Note: the PDK is modified. The flow below ran on IHP SG13G2 with a modified .lib file, in which the cells' delays, pin capacitances and power were randomly rescaled. The results are therefore not those of the original IHP SG13G2. The other PDK files (.lef, .gds, wire RC) are unchanged.

===== src/rtl/muldiv_pkg.sv =====
// Shared constants for the iterative RV32M multiply/divide unit:
// datapath width, funct3 operation codes and FSM state encoding.
package muldiv_pkg;

    localparam int XLEN = 32;

    localparam logic [2:0] F3_MUL    = 3'b000;
    localparam logic [2:0] F3_MULH   = 3'b001;
    localparam logic [2:0] F3_MULHSU = 3'b010;
    localparam logic [2:0] F3_MULHU  = 3'b011;
    localparam logic [2:0] F3_DIV    = 3'b100;
    localparam logic [2:0] F3_DIVU   = 3'b101;
    localparam logic [2:0] F3_REM    = 3'b110;
    localparam logic [2:0] F3_REMU   = 3'b111;

    typedef enum logic [1:0] {
        ST_IDLE = 2'd0,
        ST_CALC = 2'd1,
        ST_SIGN = 2'd2,
        ST_DONE = 2'd3
    } state_t;

endpackage


===== src/rtl/muldiv_unit.sv =====
// Iterative RV32M multiply/divide unit: magnitude shift-add multiply or restoring
// divide over XLEN cycles, then a sign-fix cycle and a one-cycle write-back pulse.
module muldiv_unit
    import muldiv_pkg::*;
#(
    parameter int XLEN = muldiv_pkg::XLEN
) (
    input  logic            clk,
    input  logic            rst,
    input  logic            start_i,
    input  logic [2:0]      funct3_i,
    input  logic [XLEN-1:0] rs1_data_i,
    input  logic [XLEN-1:0] rs2_data_i,
    input  logic [4:0]      rd_addr_i,
    output logic            busy_o,
    output logic            done_o,
    output logic            wr_en_o,
    output logic [4:0]      rd_addr_o,
    output logic [XLEN-1:0] result_o
);

    localparam int CW = $clog2(XLEN);
    localparam int AW = 2 * XLEN + 1;

    state_t            state_reg, state_next;
    logic [CW-1:0]     cnt_reg;
    logic [2:0]        funct3_reg;
    logic [4:0]        rd_lat_reg;
    logic [4:0]        rd_out_reg;
    logic              sign_a_reg, sign_b_reg;
    logic [XLEN-1:0]   opd_reg;
    logic [AW-1:0]     acc_reg, acc_step;
    logic [XLEN-1:0]   result_reg;

    // Operand decode at acceptance
    logic              accept;
    logic              signed_a, signed_b, neg_a, neg_b;
    logic [XLEN-1:0]   mag_a, mag_b;
    logic              div_zero, div_ovf, fast;
    logic [XLEN-1:0]   fast_result;

    always_comb begin
        accept   = (state_reg == ST_IDLE) && start_i;
        signed_a = (funct3_i == F3_MUL) || (funct3_i == F3_MULH) || (funct3_i == F3_MULHSU)
                || (funct3_i == F3_DIV) || (funct3_i == F3_REM);
        signed_b = (funct3_i == F3_MUL) || (funct3_i == F3_MULH)
                || (funct3_i == F3_DIV) || (funct3_i == F3_REM);
        neg_a    = signed_a && rs1_data_i[XLEN-1];
        neg_b    = signed_b && rs2_data_i[XLEN-1];
        mag_a    = neg_a ? (~rs1_data_i + 1'b1) : rs1_data_i;
        mag_b    = neg_b ? (~rs2_data_i + 1'b1) : rs2_data_i;
        div_zero = funct3_i[2] && (rs2_data_i == '0);
        div_ovf  = ((funct3_i == F3_DIV) || (funct3_i == F3_REM))
                && (rs1_data_i == {1'b1, {(XLEN-1){1'b0}}})
                && (rs2_data_i == '1);
        fast     = div_zero || div_ovf;
        fast_result = '0;
        if (div_zero) begin
            fast_result = funct3_i[1] ? rs1_data_i : '1;
        end else if (div_ovf) begin
            fast_result = funct3_i[1] ? '0 : {1'b1, {(XLEN-1){1'b0}}};
        end
    end

    // One iteration: shift-add for multiply, restoring step for divide.
    // Multiply layout: {carry, high, low/multiplier}; divide: {remainder(XLEN+1), quotient}.
    logic [XLEN:0]   mul_sum;
    logic [XLEN+1:0] rem_sub;
    logic            rem_ge;
    logic [XLEN:0]   rem_new;

    always_comb begin
        mul_sum  = {1'b0, acc_reg[2*XLEN-1:XLEN]} + (acc_reg[0] ? {1'b0, opd_reg} : '0);
        rem_sub  = {acc_reg[2*XLEN:XLEN], acc_reg[XLEN-1]} - {2'b00, opd_reg};
        rem_ge   = ~rem_sub[XLEN+1];
        rem_new  = rem_ge ? rem_sub[XLEN:0] : {acc_reg[2*XLEN-1:XLEN], acc_reg[XLEN-1]};
        if (funct3_reg[2]) begin
            acc_step = {rem_new, acc_reg[XLEN-2:0], rem_ge};
        end else begin
            acc_step = {1'b0, mul_sum, acc_reg[XLEN-1:1]};
        end
    end

    // Sign correction and result select
    logic [2*XLEN-1:0] prod_fix;
    logic [XLEN-1:0]   quot_fix, rem_fix, sel_result;

    always_comb begin
        prod_fix = (sign_a_reg ^ sign_b_reg) ? (~acc_reg[2*XLEN-1:0] + 1'b1) : acc_reg[2*XLEN-1:0];
        quot_fix = (sign_a_reg ^ sign_b_reg) ? (~acc_reg[XLEN-1:0] + 1'b1) : acc_reg[XLEN-1:0];
        rem_fix  = sign_a_reg ? (~acc_reg[2*XLEN-1:XLEN] + 1'b1) : acc_reg[2*XLEN-1:XLEN];
        case (funct3_reg)
            F3_MUL:                        sel_result = prod_fix[XLEN-1:0];
            F3_MULH, F3_MULHSU, F3_MULHU:  sel_result = prod_fix[2*XLEN-1:XLEN];
            F3_DIV, F3_DIVU:               sel_result = quot_fix;
            default:                       sel_result = rem_fix;
        endcase
    end

    always_ff @(posedge clk or posedge rst) begin
        if (rst) begin
            state_reg <= ST_IDLE;
        end else begin
            state_reg <= state_next;
        end
    end

    always_comb begin
        state_next = state_reg;
        busy_o     = 1'b1;
        done_o     = 1'b0;
        case (state_reg)
            ST_IDLE: begin
                busy_o = 1'b0;
                if (start_i) begin
                    state_next = fast ? ST_DONE : ST_CALC;
                end
            end
            ST_CALC: begin
                if (cnt_reg == CW'(XLEN - 1)) begin
                    state_next = ST_SIGN;
                end
            end
            ST_SIGN: state_next = ST_DONE;
            ST_DONE: begin
                done_o     = 1'b1;
                state_next = ST_IDLE;
            end
            default: state_next = ST_IDLE;
        endcase
        wr_en_o = done_o;
    end

    always_ff @(posedge clk or posedge rst) begin
        if (rst) begin
            cnt_reg    <= '0;
            funct3_reg <= '0;
            rd_lat_reg <= '0;
            rd_out_reg <= '0;
            sign_a_reg <= 1'b0;
            sign_b_reg <= 1'b0;
            opd_reg    <= '0;
            acc_reg    <= '0;
            result_reg <= '0;
        end else if (accept) begin
            cnt_reg    <= '0;
            funct3_reg <= funct3_i;
            rd_lat_reg <= rd_addr_i;
            sign_a_reg <= neg_a;
            sign_b_reg <= neg_b;
            // Multiply adds the multiplicand into the high half; divide subtracts the divisor.
            opd_reg    <= funct3_i[2] ? mag_b : mag_a;
            acc_reg    <= {{(XLEN+1){1'b0}}, (funct3_i[2] ? mag_a : mag_b)};
            if (fast) begin
                result_reg <= fast_result;
                rd_out_reg <= rd_addr_i;
            end
        end else if (state_reg == ST_CALC) begin
            acc_reg <= acc_step;
            cnt_reg <= cnt_reg + 1'b1;
        end else if (state_reg == ST_SIGN) begin
            result_reg <= sel_result;
            rd_out_reg <= rd_lat_reg;
        end
    end

    assign result_o  = result_reg;
    assign rd_addr_o = rd_out_reg;

endmodule


===== config.mk =====
export PLATFORM = ihp-sg13g2
export DESIGN_NAME = muldiv_unit
export DESIGN_NICKNAME = d
export VERILOG_FILES = /design/src/rtl/muldiv_pkg.sv /design/src/rtl/muldiv_unit.sv
export SDC_FILE = /design/constraint.sdc
export NUM_CORES = 1
export LEC_CHECK = 0
export ABC_AREA = 1
export BUFFER_PORTS_ARGS = -buffer_cell sg13g2_buf_4
export CAP_MARGIN = 20
export CORE_AREA = 17 17 344 347
export CTS_BUF_LIST = sg13g2_buf_4 sg13g2_buf_8
export CTS_CLUSTER_SIZE = 8
export DETAILED_ROUTE_END_ITERATION = 16
export DIE_AREA = 0 0 361 364
export GPL_ROUTABILITY_DRIVEN = 0
export LIB_FILES = /design/modified/sg13g2_stdcell_typ_1p20V_25C.lib
export MAX_ROUTING_LAYER = Metal4
export SYNTH_ARGS = -nofsm -noshare
export SYNTH_HDL_FRONTEND = slang
export SYNTH_SLANG_ARGS = --single-unit

===== constraint.sdc =====
create_clock -name clk -period 2.86 [get_ports clk]
set_input_delay 0.572 -clock clk [delete_from_list [all_inputs] [get_ports clk]]
set_output_delay 0.572 -clock clk [all_outputs]
set_load 0.02 [all_outputs]

===== ihp-sg13g2_excerpts/config.mk =====
# Excerpt of ihp-sg13g2/config.mk
# The design's config.mk overrides what is set with ?=.
export DONT_USE_CELLS += \
sg13g2_lgcp_1 \
sg13g2_sighold \
sg13g2_slgcp_1 \
sg13g2_dfrbp_2
export CORE_MARGIN ?= 17.5
export PLACE_DENSITY ?= 0.65
export MIN_ROUTING_LAYER    ?= Metal2
export MAX_ROUTING_LAYER    ?= Metal5

===== ihp-sg13g2_excerpts/tech.lef =====
# Excerpt of ihp-sg13g2/lef/sg13g2_tech.lef
LAYER Metal1
  TYPE ROUTING ;
  DIRECTION HORIZONTAL ;
  PITCH 0.42 ;
  WIDTH 0.16 ;
END Metal1
LAYER Metal2
  TYPE ROUTING ;
  DIRECTION VERTICAL ;
  PITCH 0.48 ;
  WIDTH 0.20 ;
END Metal2
LAYER Metal3
  TYPE ROUTING ;
  DIRECTION HORIZONTAL ;
  PITCH 0.42 ;
  WIDTH 0.20 ;
END Metal3
LAYER Metal4
  TYPE ROUTING ;
  DIRECTION VERTICAL ;
  PITCH 0.48 ;
  WIDTH 0.20 ;
END Metal4
LAYER Metal5
  TYPE ROUTING ;
  DIRECTION HORIZONTAL ;
  PITCH 0.42 ;
  WIDTH 0.20 ;
END Metal5
# Excerpt of ihp-sg13g2/lef/sg13g2_stdcell.lef
SITE CoreSite
  CLASS CORE ;
  SIZE 0.48 BY 3.78 ;
END CoreSite

===== ihp-sg13g2_excerpts/setRC.tcl =====
# Excerpt of ihp-sg13g2/setRC.tcl
# kohm/um and pF/um, for estimates until the routed wires are extracted.
set_layer_rc -layer Metal2 -resistance 2.53519E-03 -capacitance 1.69121E-04
set_layer_rc -layer Metal3 -resistance 1.54329E-03 -capacitance 1.82832E-04
set_layer_rc -layer Metal4 -resistance 6.31424E-04 -capacitance 1.66454E-04
set_layer_rc -layer Metal5 -resistance 6.84051E-04 -capacitance 8.57431E-05
set_wire_rc -signal -resistance 2.07259E-03 -capacitance 1.73072E-04
set_wire_rc -clock -resistance 2.48603E-03 -capacitance 1.44812E-04

===== ihp-sg13g2_excerpts/modified/cells.lib =====
/* modified .lib (not the original values) */
/* Excerpt of the modified library that the flow read. It holds, for a selection of cell families,
   the type with the most instances after synthesis. It also covers part of the worst setup path
   after synthesis. Delay tables are given for some arcs of that path, cut to the rows and columns
   near its slews and loads. Further tables are examples, with their first few index points only.
   Other cells, attributes and tables are omitted. */
/* /design/modified/sg13g2_stdcell_typ_1p20V_25C.lib (modified) */
library (sg13g2_stdcell_typ_1p20V_25C) {
  delay_model : table_lookup;
  capacitive_load_unit (1,pf);
  leakage_power_unit : "1pW";
  time_unit : "1ns";
  voltage_unit : "1V";
  input_threshold_pct_fall : 50;
  input_threshold_pct_rise : 50;
  nom_voltage : 1.2;
  output_threshold_pct_fall : 50;
  output_threshold_pct_rise : 50;
  slew_lower_threshold_pct_fall : 20;
  slew_lower_threshold_pct_rise : 20;
  slew_upper_threshold_pct_fall : 80;
  slew_upper_threshold_pct_rise : 80;
  power_lut_template (POWER_7x7ds1) {
    variable_1 : input_transition_time;
    variable_2 : total_output_net_capacitance;
  }
  lu_table_template (TIMING_DELAY_7x7ds1) {
    variable_1 : input_net_transition;
    variable_2 : total_output_net_capacitance;
  }
  power_lut_template (passive_POWER_7x1ds1) {
    variable_1 : input_transition_time;
  }
  cell (sg13g2_a21oi_1) {
    area : 9.072;
    cell_leakage_power : 115.622;
    pin (Y) {
      direction : "output";
      function : "!((A1*A2)+B1)";
      timing () {
        related_pin : "A1";
        timing_sense : negative_unate;
        timing_type : combinational;
        cell_rise (TIMING_DELAY_7x7ds1) {
          index_1 ("0.0186, 0.0966, 0.174");
          index_2 ("0.001, 0.0234, 0.039");
          values ( \
            "0.0375282, 0.142962, 0.214989", \
            "0.0581182, 0.16893, 0.241295", \
            "0.0693893, 0.190762, 0.264048" \
          );
        }
      }
    }
    pin (A1) {
      direction : "input";
      capacitance : 0.00250155;
      rise_capacitance : 0.00247831;
      fall_capacitance : 0.00252479;
    }
    pin (A2) {
      direction : "input";
      capacitance : 0.00253108;
      rise_capacitance : 0.00256953;
      fall_capacitance : 0.00249262;
    }
    pin (B1) {
      direction : "input";
      capacitance : 0.00238898;
      rise_capacitance : 0.0024475;
      fall_capacitance : 0.00233047;
    }
  }
  cell (sg13g2_and3_1) {
    area : 12.7008;
    cell_leakage_power : 108.53;
    pin (X) {
      direction : "output";
      function : "(A*B*C)";
      timing () {
        related_pin : "A";
        timing_sense : positive_unate;
        timing_type : combinational;
        cell_rise (TIMING_DELAY_7x7ds1) {
          index_1 ("0.0186, 0.0966, 0.174");
          index_2 ("0.001, 0.0234, 0.039");
          values ( \
            "0.0746173, 0.137372, 0.173861", \
            "0.101011, 0.164189, 0.200917", \
            "0.120225, 0.184677, 0.221423" \
          );
        }
      }
    }
    pin (A) {
      direction : "input";
      capacitance : 0.00210465;
      rise_capacitance : 0.00209874;
      fall_capacitance : 0.00211055;
    }
    pin (B) {
      direction : "input";
      capacitance : 0.00208696;
      rise_capacitance : 0.00212192;
      fall_capacitance : 0.002052;
    }
    pin (C) {
      direction : "input";
      capacitance : 0.00209366;
      rise_capacitance : 0.00213859;
      fall_capacitance : 0.00204873;
    }
  }
  cell (sg13g2_buf_1) {
    area : 7.2576;
    cell_leakage_power : 143.412;
    pin (X) {
      direction : "output";
      function : "A";
    }
    pin (A) {
      direction : "input";
      capacitance : 0.00262553;
      rise_capacitance : 0.00265957;
      fall_capacitance : 0.0025915;
    }
  }
  cell (sg13g2_buf_8) {
    area : 23.5872;
    pin (X) {
      direction : "output";
      function : "A";
      timing () {
        related_pin : "A";
        timing_sense : positive_unate;
        timing_type : combinational;
        cell_fall (TIMING_DELAY_7x7ds1) {
          index_1 ("0.0186, 0.0966, 0.174");
          index_2 ("0.001, 0.1872");
          values ( \
            "0.034042, 0.0694354", \
            "0.0541069, 0.0901535", \
            "0.067466, 0.104681" \
          );
        }
      }
    }
    pin (A) {
      direction : "input";
      capacitance : 0.0099363;
      rise_capacitance : 0.0101023;
      fall_capacitance : 0.00977036;
    }
  }
  cell (sg13g2_dfrbpq_1) {
    area : 48.9888;
    cell_leakage_power : 602.409;
    pin (Q) {
      direction : "output";
      function : "IQ";
      timing () {
        related_pin : "CLK";
        timing_sense : non_unate;
        timing_type : rising_edge;
        cell_rise (TIMING_DELAY_7x7ds1) {
          index_1 ("0.0186, 0.0966");
          index_2 ("0.001, 0.0234");
          values ( \
            "0.101603, 0.144011", \
            "0.126024, 0.168806" \
          );
        }
      }
    }
    pin (CLK) {
      direction : "input";
      capacitance : 0.00204956;
      rise_capacitance : 0.00219732;
      fall_capacitance : 0.00187718;
      internal_power () {
        rise_power (passive_POWER_7x1ds1) {
          index_1 ("0.0186, 0.0966, 0.174");
          values ( \
            "0.00662808, 0.0063963, 0.00641214" \
          );
        }
      }
    }
    pin (D) {
      direction : "input";
      capacitance : 0.00105052;
      rise_capacitance : 0.00104305;
      fall_capacitance : 0.00105799;
    }
    pin (RESET_B) {
      direction : "input";
      capacitance : 0.00376413;
      rise_capacitance : 0.00377148;
      fall_capacitance : 0.003758;
    }
    ff (IQ,IQN) {
      clear : "RESET_B'";
      clocked_on : "CLK";
      next_state : "D";
    }
  }
  cell (sg13g2_inv_1) {
    area : 5.4432;
    cell_leakage_power : 82.5342;
    pin (Y) {
      direction : "output";
      function : "!(A)";
    }
    pin (A) {
      direction : "input";
      capacitance : 0.00215059;
      rise_capacitance : 0.0021894;
      fall_capacitance : 0.00211178;
    }
  }
  cell (sg13g2_inv_8) {
    area : 18.144;
    pin (Y) {
      direction : "output";
      function : "!(A)";
      timing () {
        related_pin : "A";
        timing_sense : negative_unate;
        timing_type : combinational;
        cell_rise (TIMING_DELAY_7x7ds1) {
          index_1 ("0.0186, 0.0966, 0.174");
          index_2 ("0.001, 0.1872, 0.312");
          values ( \
            "0.0106156, 0.0550081, 0.083252", \
            "0.0195322, 0.0825598, 0.111946", \
            "0.0237921, 0.104431, 0.137231" \
          );
        }
      }
    }
    pin (A) {
      direction : "input";
      capacitance : 0.016838;
      rise_capacitance : 0.0171391;
      fall_capacitance : 0.016537;
    }
  }
  cell (sg13g2_mux2_2) {
    area : 19.9584;
    cell_leakage_power : 312.385;
    pin (X) {
      direction : "output";
      function : "(!S*A0)+(S*A1)";
      timing () {
        related_pin : "A0";
        timing_sense : positive_unate;
        timing_type : combinational;
        cell_rise (TIMING_DELAY_7x7ds1) {
          index_1 ("0.0186, 0.0966, 0.174");
          index_2 ("0.001, 0.0468");
          values ( \
            "0.0684087, 0.127499", \
            "0.0970436, 0.156474", \
            "0.117846, 0.178525" \
          );
        }
      }
    }
    pin (A0) {
      direction : "input";
      capacitance : 0.00210678;
      rise_capacitance : 0.00213678;
      fall_capacitance : 0.00207678;
    }
    pin (A1) {
      direction : "input";
      capacitance : 0.00218521;
      rise_capacitance : 0.00221531;
      fall_capacitance : 0.0021551;
    }
    pin (S) {
      direction : "input";
      capacitance : 0.00383206;
      rise_capacitance : 0.00386734;
      fall_capacitance : 0.00379677;
    }
  }
  cell (sg13g2_nand2_1) {
    area : 7.2576;
    cell_leakage_power : 51.9972;
    pin (Y) {
      direction : "output";
      function : "!(A*B)";
    }
    pin (A) {
      direction : "input";
      capacitance : 0.00236646;
      rise_capacitance : 0.00240066;
      fall_capacitance : 0.00233226;
    }
    pin (B) {
      direction : "input";
      capacitance : 0.00244206;
      rise_capacitance : 0.00253874;
      fall_capacitance : 0.00234536;
    }
  }
  cell (sg13g2_nand2_2) {
    area : 10.8864;
    pin (Y) {
      direction : "output";
      function : "!(A*B)";
      timing () {
        related_pin : "A";
        timing_sense : negative_unate;
        timing_type : combinational;
        cell_fall (TIMING_DELAY_7x7ds1) {
          index_1 ("0.0186, 0.0966");
          index_2 ("0.001, 0.0468");
          values ( \
            "0.0255383, 0.118208", \
            "0.0447711, 0.156294" \
          );
        }
      }
    }
    pin (A) {
      direction : "input";
      capacitance : 0.00458513;
      rise_capacitance : 0.00466106;
      fall_capacitance : 0.0045092;
    }
    pin (B) {
      direction : "input";
      capacitance : 0.00468477;
      rise_capacitance : 0.00488089;
      fall_capacitance : 0.00448864;
    }
  }
  cell (sg13g2_nor2_1) {
    area : 7.2576;
    cell_leakage_power : 55.5587;
    pin (Y) {
      direction : "output";
      function : "!(A+B)";
      internal_power () {
        related_pin : "B";
        rise_power (POWER_7x7ds1) {
          index_1 ("0.0186, 0.0966");
          index_2 ("0.001, 0.0234");
          values ( \
            "0.00145998, 0.00173305", \
            "0.00140546, 0.0015675" \
          );
        }
      }
    }
    pin (A) {
      direction : "input";
      capacitance : 0.00243254;
      rise_capacitance : 0.00240974;
      fall_capacitance : 0.00245534;
    }
    pin (B) {
      direction : "input";
      capacitance : 0.00233525;
      rise_capacitance : 0.00239422;
      fall_capacitance : 0.00227627;
    }
  }
  cell (sg13g2_nor3_1) {
    area : 9.072;
    pin (Y) {
      direction : "output";
      function : "!(A+B+C)";
      timing () {
        related_pin : "A";
        timing_sense : negative_unate;
        timing_type : combinational;
        cell_rise (TIMING_DELAY_7x7ds1) {
          index_1 ("0.0186, 0.0966");
          index_2 ("0.001, 0.0234");
          values ( \
            "0.0445246, 0.159849", \
            "0.0593572, 0.175731" \
          );
        }
      }
    }
    pin (A) {
      direction : "input";
      capacitance : 0.00240878;
      rise_capacitance : 0.0023761;
      fall_capacitance : 0.00244146;
    }
    pin (B) {
      direction : "input";
      capacitance : 0.00241781;
      rise_capacitance : 0.00241012;
      fall_capacitance : 0.0024255;
    }
    pin (C) {
      direction : "input";
      capacitance : 0.00231901;
      rise_capacitance : 0.00238094;
      fall_capacitance : 0.00225707;
    }
  }
  cell (sg13g2_nor3_2) {
    area : 16.3296;
    pin (Y) {
      direction : "output";
      function : "!(A+B+C)";
      timing () {
        related_pin : "C";
        timing_sense : negative_unate;
        timing_type : combinational;
        cell_rise (TIMING_DELAY_7x7ds1) {
          index_1 ("0.0186, 0.0966");
          index_2 ("0.001, 0.0468");
          values ( \
            "0.0268528, 0.147045", \
            "0.0403259, 0.164047" \
          );
        }
      }
    }
    pin (A) {
      direction : "input";
      capacitance : 0.00460775;
      rise_capacitance : 0.00455513;
      fall_capacitance : 0.00466038;
    }
    pin (B) {
      direction : "input";
      capacitance : 0.00460144;
      rise_capacitance : 0.00460012;
      fall_capacitance : 0.00460275;
    }
    pin (C) {
      direction : "input";
      capacitance : 0.00445748;
      rise_capacitance : 0.00459452;
      fall_capacitance : 0.00432043;
    }
  }
  cell (sg13g2_o21ai_1) {
    area : 9.072;
    cell_leakage_power : 116.509;
    pin (Y) {
      direction : "output";
      function : "!((A1+A2)*B1)";
      timing () {
        related_pin : "A2";
        timing_sense : negative_unate;
        timing_type : combinational;
        cell_fall (TIMING_DELAY_7x7ds1) {
          index_1 ("0.0186, 0.0966");
          index_2 ("0.001, 0.0234");
          values ( \
            "0.0212341, 0.0721834", \
            "0.0337854, 0.0911201" \
          );
        }
      }
      internal_power () {
        related_pin : "B1";
        rise_power (POWER_7x7ds1) {
          index_1 ("0.0186, 0.0966, 0.174");
          index_2 ("0.001, 0.0234");
          values ( \
            "0.00136365, 0.00177718", \
            "0.00124016, 0.00158713", \
            "0.00135955, 0.00147065" \
          );
        }
      }
    }
    pin (A1) {
      direction : "input";
      capacitance : 0.00262981;
      rise_capacitance : 0.00270206;
      fall_capacitance : 0.00255756;
    }
    pin (A2) {
      direction : "input";
      capacitance : 0.00260567;
      rise_capacitance : 0.00275148;
      fall_capacitance : 0.00245985;
    }
    pin (B1) {
      direction : "input";
      capacitance : 0.00250351;
      rise_capacitance : 0.0025737;
      fall_capacitance : 0.00243332;
    }
  }
  cell (sg13g2_or2_1) {
    area : 9.072;
    cell_leakage_power : 80.4265;
    pin (X) {
      direction : "output";
      function : "(A+B)";
      timing () {
        related_pin : "A";
        timing_sense : positive_unate;
        timing_type : combinational;
        cell_rise (TIMING_DELAY_7x7ds1) {
          index_1 ("0.0186, 0.0966");
          index_2 ("0.001, 0.0234");
          values ( \
            "0.049039, 0.106437", \
            "0.0813714, 0.139224" \
          );
        }
      }
    }
    pin (A) {
      direction : "input";
      capacitance : 0.00237;
      rise_capacitance : 0.00236093;
      fall_capacitance : 0.00237906;
    }
    pin (B) {
      direction : "input";
      capacitance : 0.00220524;
      rise_capacitance : 0.002255;
      fall_capacitance : 0.00215546;
    }
  }
  cell (sg13g2_xnor2_1) {
    area : 14.5152;
    cell_leakage_power : 194.767;
    pin (Y) {
      direction : "output";
      function : "!(A^B)";
      timing () {
        related_pin : "A";
        timing_sense : non_unate;
        timing_type : combinational;
        cell_rise (TIMING_DELAY_7x7ds1) {
          index_1 ("0.0186, 0.0966");
          index_2 ("0.001, 0.0234, 0.039");
          values ( \
            "0.0331816, 0.113713, 0.168572", \
            "0.0499821, 0.133336, 0.188416" \
          );
        }
      }
    }
    pin (A) {
      direction : "input";
      capacitance : 0.00500339;
      rise_capacitance : 0.00503293;
      fall_capacitance : 0.00497385;
    }
    pin (B) {
      direction : "input";
      capacitance : 0.0045286;
      rise_capacitance : 0.00454755;
      fall_capacitance : 0.00450964;
    }
  }
}

(results with the modified .lib)
Use of the excerpt's cells after synthesis
{"cell": "nor2_1", "n": 449, "area_um2": 3258.7}
{"cell": "inv_1", "n": 299, "area_um2": 1627.5}
{"cell": "o21ai_1", "n": 247, "area_um2": 2240.8}
{"cell": "nor3_1", "n": 246, "area_um2": 2231.7}
{"cell": "a21oi_1", "n": 204, "area_um2": 1850.7}
{"cell": "dfrbpq_1", "n": 151, "area_um2": 7397.3}
{"cell": "buf_1", "n": 117, "area_um2": 849.1}
{"cell": "nand2_1", "n": 91, "area_um2": 660.4}
{"cell": "xnor2_1", "n": 69, "area_um2": 1001.5}
{"cell": "nor3_2", "n": 41, "area_um2": 669.5}
{"cell": "buf_8", "n": 22, "area_um2": 518.9}
{"cell": "nand2_2", "n": 19, "area_um2": 206.8}
{"cell": "or2_1", "n": 17, "area_um2": 154.2}
{"cell": "and3_1", "n": 11, "area_um2": 139.7}
{"cell": "mux2_2", "n": 9, "area_um2": 179.6}
{"cell": "inv_8", "n": 2, "area_um2": 36.3}
{"cell": "other types (22)", "n": 320, "area_um2": 3541.6}
{"cell": "all cells", "n": 2314, "area_um2": 26564.5}

Worst setup path after synthesis, arc by arc
OpenSTA, ideal clock, no wires.
{"block": "synth_path_start", "path_type": "input to register", "port_arrival_ns": 0.5720}
{"cell": "nor3_1", "pins": "A->Y", "edges": "fall->rise", "input_transition_ns": 0.0000, "fanout": 2, "load_pF": 0.0110, "cell_delay_ns": 0.0922}
{"cell": "inv_4", "pins": "A->Y", "edges": "rise->fall", "input_transition_ns": 0.1004, "fanout": 2, "load_pF": 0.0047, "cell_delay_ns": 0.0233}
{"cell": "nor3_1", "pins": "C->Y", "edges": "fall->rise", "input_transition_ns": 0.0153, "fanout": 2, "load_pF": 0.0110, "cell_delay_ns": 0.0830}
{"cell": "inv_4", "pins": "A->Y", "edges": "rise->fall", "input_transition_ns": 0.1004, "fanout": 2, "load_pF": 0.0066, "cell_delay_ns": 0.0245}
{"cell": "nor3_2", "pins": "C->Y", "edges": "fall->rise", "input_transition_ns": 0.0162, "fanout": 3, "load_pF": 0.0070, "cell_delay_ns": 0.0421}
{"cell": "and3_1", "pins": "A->X", "edges": "rise->rise", "input_transition_ns": 0.0459, "fanout": 2, "load_pF": 0.0048, "cell_delay_ns": 0.0945}
{"cell": "nand2_1", "pins": "A->Y", "edges": "rise->fall", "input_transition_ns": 0.0327, "fanout": 2, "load_pF": 0.0046, "cell_delay_ns": 0.0460}
{"cell": "nor2_1", "pins": "B->Y", "edges": "fall->rise", "input_transition_ns": 0.0377, "fanout": 2, "load_pF": 0.0071, "cell_delay_ns": 0.0450}
{"cell": "nand2_2", "pins": "A->Y", "edges": "rise->fall", "input_transition_ns": 0.0459, "fanout": 2, "load_pF": 0.0046, "cell_delay_ns": 0.0401}
{"cell": "nor2_1", "pins": "B->Y", "edges": "fall->rise", "input_transition_ns": 0.0291, "fanout": 2, "load_pF": 0.0048, "cell_delay_ns": 0.0355}
{"cell": "nand2_1", "pins": "A->Y", "edges": "rise->fall", "input_transition_ns": 0.0346, "fanout": 2, "load_pF": 0.0046, "cell_delay_ns": 0.0466}
{"cell": "nor2_1", "pins": "B->Y", "edges": "fall->rise", "input_transition_ns": 0.0380, "fanout": 2, "load_pF": 0.0071, "cell_delay_ns": 0.0451}
{"cell": "[... 11 more ...]"}
{"cell": "nor3_1", "pins": "C->Y", "edges": "fall->rise", "input_transition_ns": 0.0351, "fanout": 2, "load_pF": 0.0048, "cell_delay_ns": 0.0548}
{"cell": "nand2_1", "pins": "A->Y", "edges": "rise->fall", "input_transition_ns": 0.0587, "fanout": 1, "load_pF": 0.0042, "cell_delay_ns": 0.0520}
{"cell": "inv_2", "pins": "A->Y", "edges": "fall->rise", "input_transition_ns": 0.0399, "fanout": 2, "load_pF": 0.0048, "cell_delay_ns": 0.0185}
{"cell": "and3_1", "pins": "A->X", "edges": "rise->rise", "input_transition_ns": 0.0140, "fanout": 1, "load_pF": 0.0046, "cell_delay_ns": 0.0832}
{"cell": "nor2_2", "pins": "B->Y", "edges": "rise->fall", "input_transition_ns": 0.0321, "fanout": 3, "load_pF": 0.0071, "cell_delay_ns": 0.0183}
{"cell": "nor2_1", "pins": "B->Y", "edges": "fall->rise", "input_transition_ns": 0.0172, "fanout": 1, "load_pF": 0.0024, "cell_delay_ns": 0.0251}
{"cell": "nor2_1", "pins": "B->Y", "edges": "rise->fall", "input_transition_ns": 0.0222, "fanout": 1, "load_pF": 0.0098, "cell_delay_ns": 0.0253}
{"cell": "buf_8", "pins": "A->X", "edges": "fall->fall", "input_transition_ns": 0.0238, "fanout": 7, "load_pF": 0.0402, "cell_delay_ns": 0.0428}
{"cell": "inv_8", "pins": "A->Y", "edges": "fall->rise", "input_transition_ns": 0.0166, "fanout": 1, "load_pF": 0.0101, "cell_delay_ns": 0.0125}
{"cell": "buf_8", "pins": "A->X", "edges": "rise->rise", "input_transition_ns": 0.0083, "fanout": 9, "load_pF": 0.0625, "cell_delay_ns": 0.0404}
{"cell": "buf_4", "pins": "A->X", "edges": "rise->rise", "input_transition_ns": 0.0236, "fanout": 10, "load_pF": 0.0275, "cell_delay_ns": 0.0514}
{"cell": "o21ai_1", "pins": "A2->Y", "edges": "rise->fall", "input_transition_ns": 0.0240, "fanout": 1, "load_pF": 0.0011, "cell_delay_ns": 0.0222}
{"block": "synth_capture", "t_arrival_ns": 2.1354, "required_time_ns": 2.7847, "setup_slack_ns": 0.6493}

(results with the modified .lib)
==> metrics.csv <==
metric,value,unit
rsz0062_at_grt,false,
track_usage,9.267,%
fin_crit_sh,89.35,%
max_freq,391.3,MHz
crit_path_end_kind,flop,
violations,fanout limit,
cts_tree,done,
tns,0,ps
ios,115,
p_leak,6131,nW
fin_worst_hold_slack,173.7,ps
synth_cell_types,38,
syn-num-nets,2389,
drc,0,
synth_ff_type,dfrbpq_1,
period_minus_slack,2555,ps
critPathKind,primary input to flop,
start_util,25.04,%
final_cells,2516,
cp_max_fo,8,
fp.dieW,361,µm
wire_per_inst,27.08,µm
antenna_found_initial,0,
setup.worst_path.start_class,primary input,
grt_max_degree,17,
grt_pass1_wl,104.5,mm
setup_viol,0,
dp.cells,2458,
postCtsSetupRepairBufs,0,
cts-root-buf,buf_8,
holdBufCountCts,0,
drv_slew,0,
vdd_drop_max,16810,µV
antenna_left,0,
max_stage_delay,160,ps
row_count,86,
grt_pass1_vias,15790,
n_antenna_cell,0,
nNetsFinal,2584,
cpMostUsedCell,nor2_1,
slew_headroom,85.06,%
dieArea,131400,µm²
fin_skew,8.387,ps
numPortBuffers,114,
dpl.hpwl,56.66,mm
via_count,15660,
wirelength,68.13,mm
tap_cells,0,
core_area,106100,µm²
syn-instance-count,2314,
cellPowerDensity,408.6,nW/µm²
ys_ff_latch,151,
cts_resized,0,
yosys_warnings,1,
netlist_area,26570,µm²
cts_buffer_depth,3,
cts.sinks,151,
syn2layout_area_growth,9.780,%
dr.pass1.iters,7,
status,"complete, but fails checks",
worstPathRequired,2950,ps
largest_register_ffs,65,
tightestPinTransition,374.6,ps
drv_fanout,1,
drive_gt1_share,11.72,%
hold_viol,0,
cts_buffers,49,
vias_per_cell,6.223,
clk_pin_slew,10,ps
htreeDepth,5,
syn_area_per_cell,11.48,µm²
overflow,0,
worstSkewPairLatency,160,ps
arrival,2640,ps
hp-class,flop to flop,
die_h,364,µm
ys_seq_area_share,27.85,%
cap_viol_max_count,0,
critPathSlowestCell,nor3_1,
initialDrtViolationCount,716,
==> logic make-up after synthesis <==
family | Yosys count | synth area share, %
buffers and inverters | 470 | 12.83
XOR/XNOR | 85 | 4.645
flip-flops | 151 | 27.85
AO/OA/AOI/OAI | 542 | 19.66
AND/OR/NAND/NOR | 1055 | 34.20
multiplexers | 11 | 0.8128
==> per-layer routing <==
metal | vias up | routed length [µm] | global-route usage, %
Metal1 | 8108 | - | -
Metal3 | 360 | 35370 | 12.40
Metal4 | 0 | 2031 | 0.02588
Metal5 | - | 0 | -
Metal2 | 7188 | 30730 | 14.52
==> through the flow <==
| stage | utilization, % | power (mW) | worst slack, ps | instance area [µm²] |
|---|---|---|---|---|
| after CTS | 27.49 | 11.86 | 345.1 | 29160 |
| final | 27.49 | 11.92 | 304.6 | 29160 |
| after floorplan | - | 7.813 | 649.3 | 26570 |
| after global routing | 27.49 | 13.15 | 130.4 | 29160 |
| after detailed placement | 26.35 | 10.23 | 168.1 | 27960 |
| after global placement | 26.35 | 10.16 | 191.6 | 27960 |
==> placed cells by master (no fill, tap or decap), drive strengths merged, types with 28 or more instances in the layout <==
cell type and instances:
a21oi 215, a221oi 28, a22oi 51, buf 346, dfrbpq 151, inv 326, nand2 110, nand2b 33
nor2 469, nor2b 88, nor3 287, o21ai 247, xnor2 69
==> Yosys cell counts (2+ instances only) <==
master | number | area [µm²]
nor2_1 | 449 | 3259
inv_1 | 299 | 1628
o21ai_1 | 247 | 2241
nor3_1 | 246 | 2232
a21oi_1 | 204 | 1851
dfrbpq_1 | 151 | 7397
buf_1 | 117 | 849.1
nand2_1 | 91 | 660.4
nor2b_1 | 84 | 762.0
xnor2_1 | 69 | 1002
a22oi_1 | 51 | 553.3
nor3_2 | 41 | 669.5
nand2b_1 | 30 | 272.2
a221oi_1 | 28 | 406.4
buf_8 | 22 | 518.9
nor2_2 | 20 | 217.7
nand2_2 | 19 | 206.8
or2_1 | 17 | 154.2
xor2_1 | 16 | 232.2
nor4_1 | 14 | 152.4
nand3_1 | 12 | 108.9
a21oi_2 | 11 | 159.7
and3_1 | 11 | 139.7
inv_2 | 11 | 79.83
mux2_2 | 9 | 179.6
nand4_1 | 9 | 97.98
buf_4 | 7 | 101.6
inv_4 | 5 | 54.43
and2_1 | 4 | 36.29
buf_2 | 4 | 36.29
nor2b_2 | 4 | 50.80
nand2b_2 | 3 | 43.55
buf_16 | 2 | 90.72
inv_8 | 2 | 36.29
mux2_1 | 2 | 36.29
==> power by group <==
part	switching [mW]	internal [mW]	total (mW)
registers	0.655	2.60	3.26
logic	4.84	2.23	7.07
clock network	0.699	0.888	1.59
==> cell type report <==
class / count / area, µm²
fillers: 7466 / 76940
multi-input cells: 1693 / 15760
flip-flops and latches: 151 / 7397
repair buffers: 297 / 3005
inverters: 317 / 1798
clock buffers: 49 / 1156
clock inverters: 9 / 48.99
==> worst paths after layout <==
path	startpoint	to	slack [ps]	cells past startpoint
worst max-delay path	rs1_data_i[0]	result_o[27]	300	36
worst min-delay path	cnt_reg[4]	cnt_reg[4]	170	2
worst max register to register	acc_reg[2]	result_o[12]	620	40
worst min register to register	cnt_reg[4]	cnt_reg[4]	170	2
max in group asynchronous	rst	acc_reg[35]	1780	6
min in group asynchronous	rst	result_o[30]	600	2
==> critical path: cells and delay by family <==
kind | cells | cell delay [ps]
AO/OA/AOI/OAI | 2 | 50
buffers and inverters | 7 | 290
AND/OR/NAND/NOR | 27 | 1710
Power figures use the tool's default switching activity.
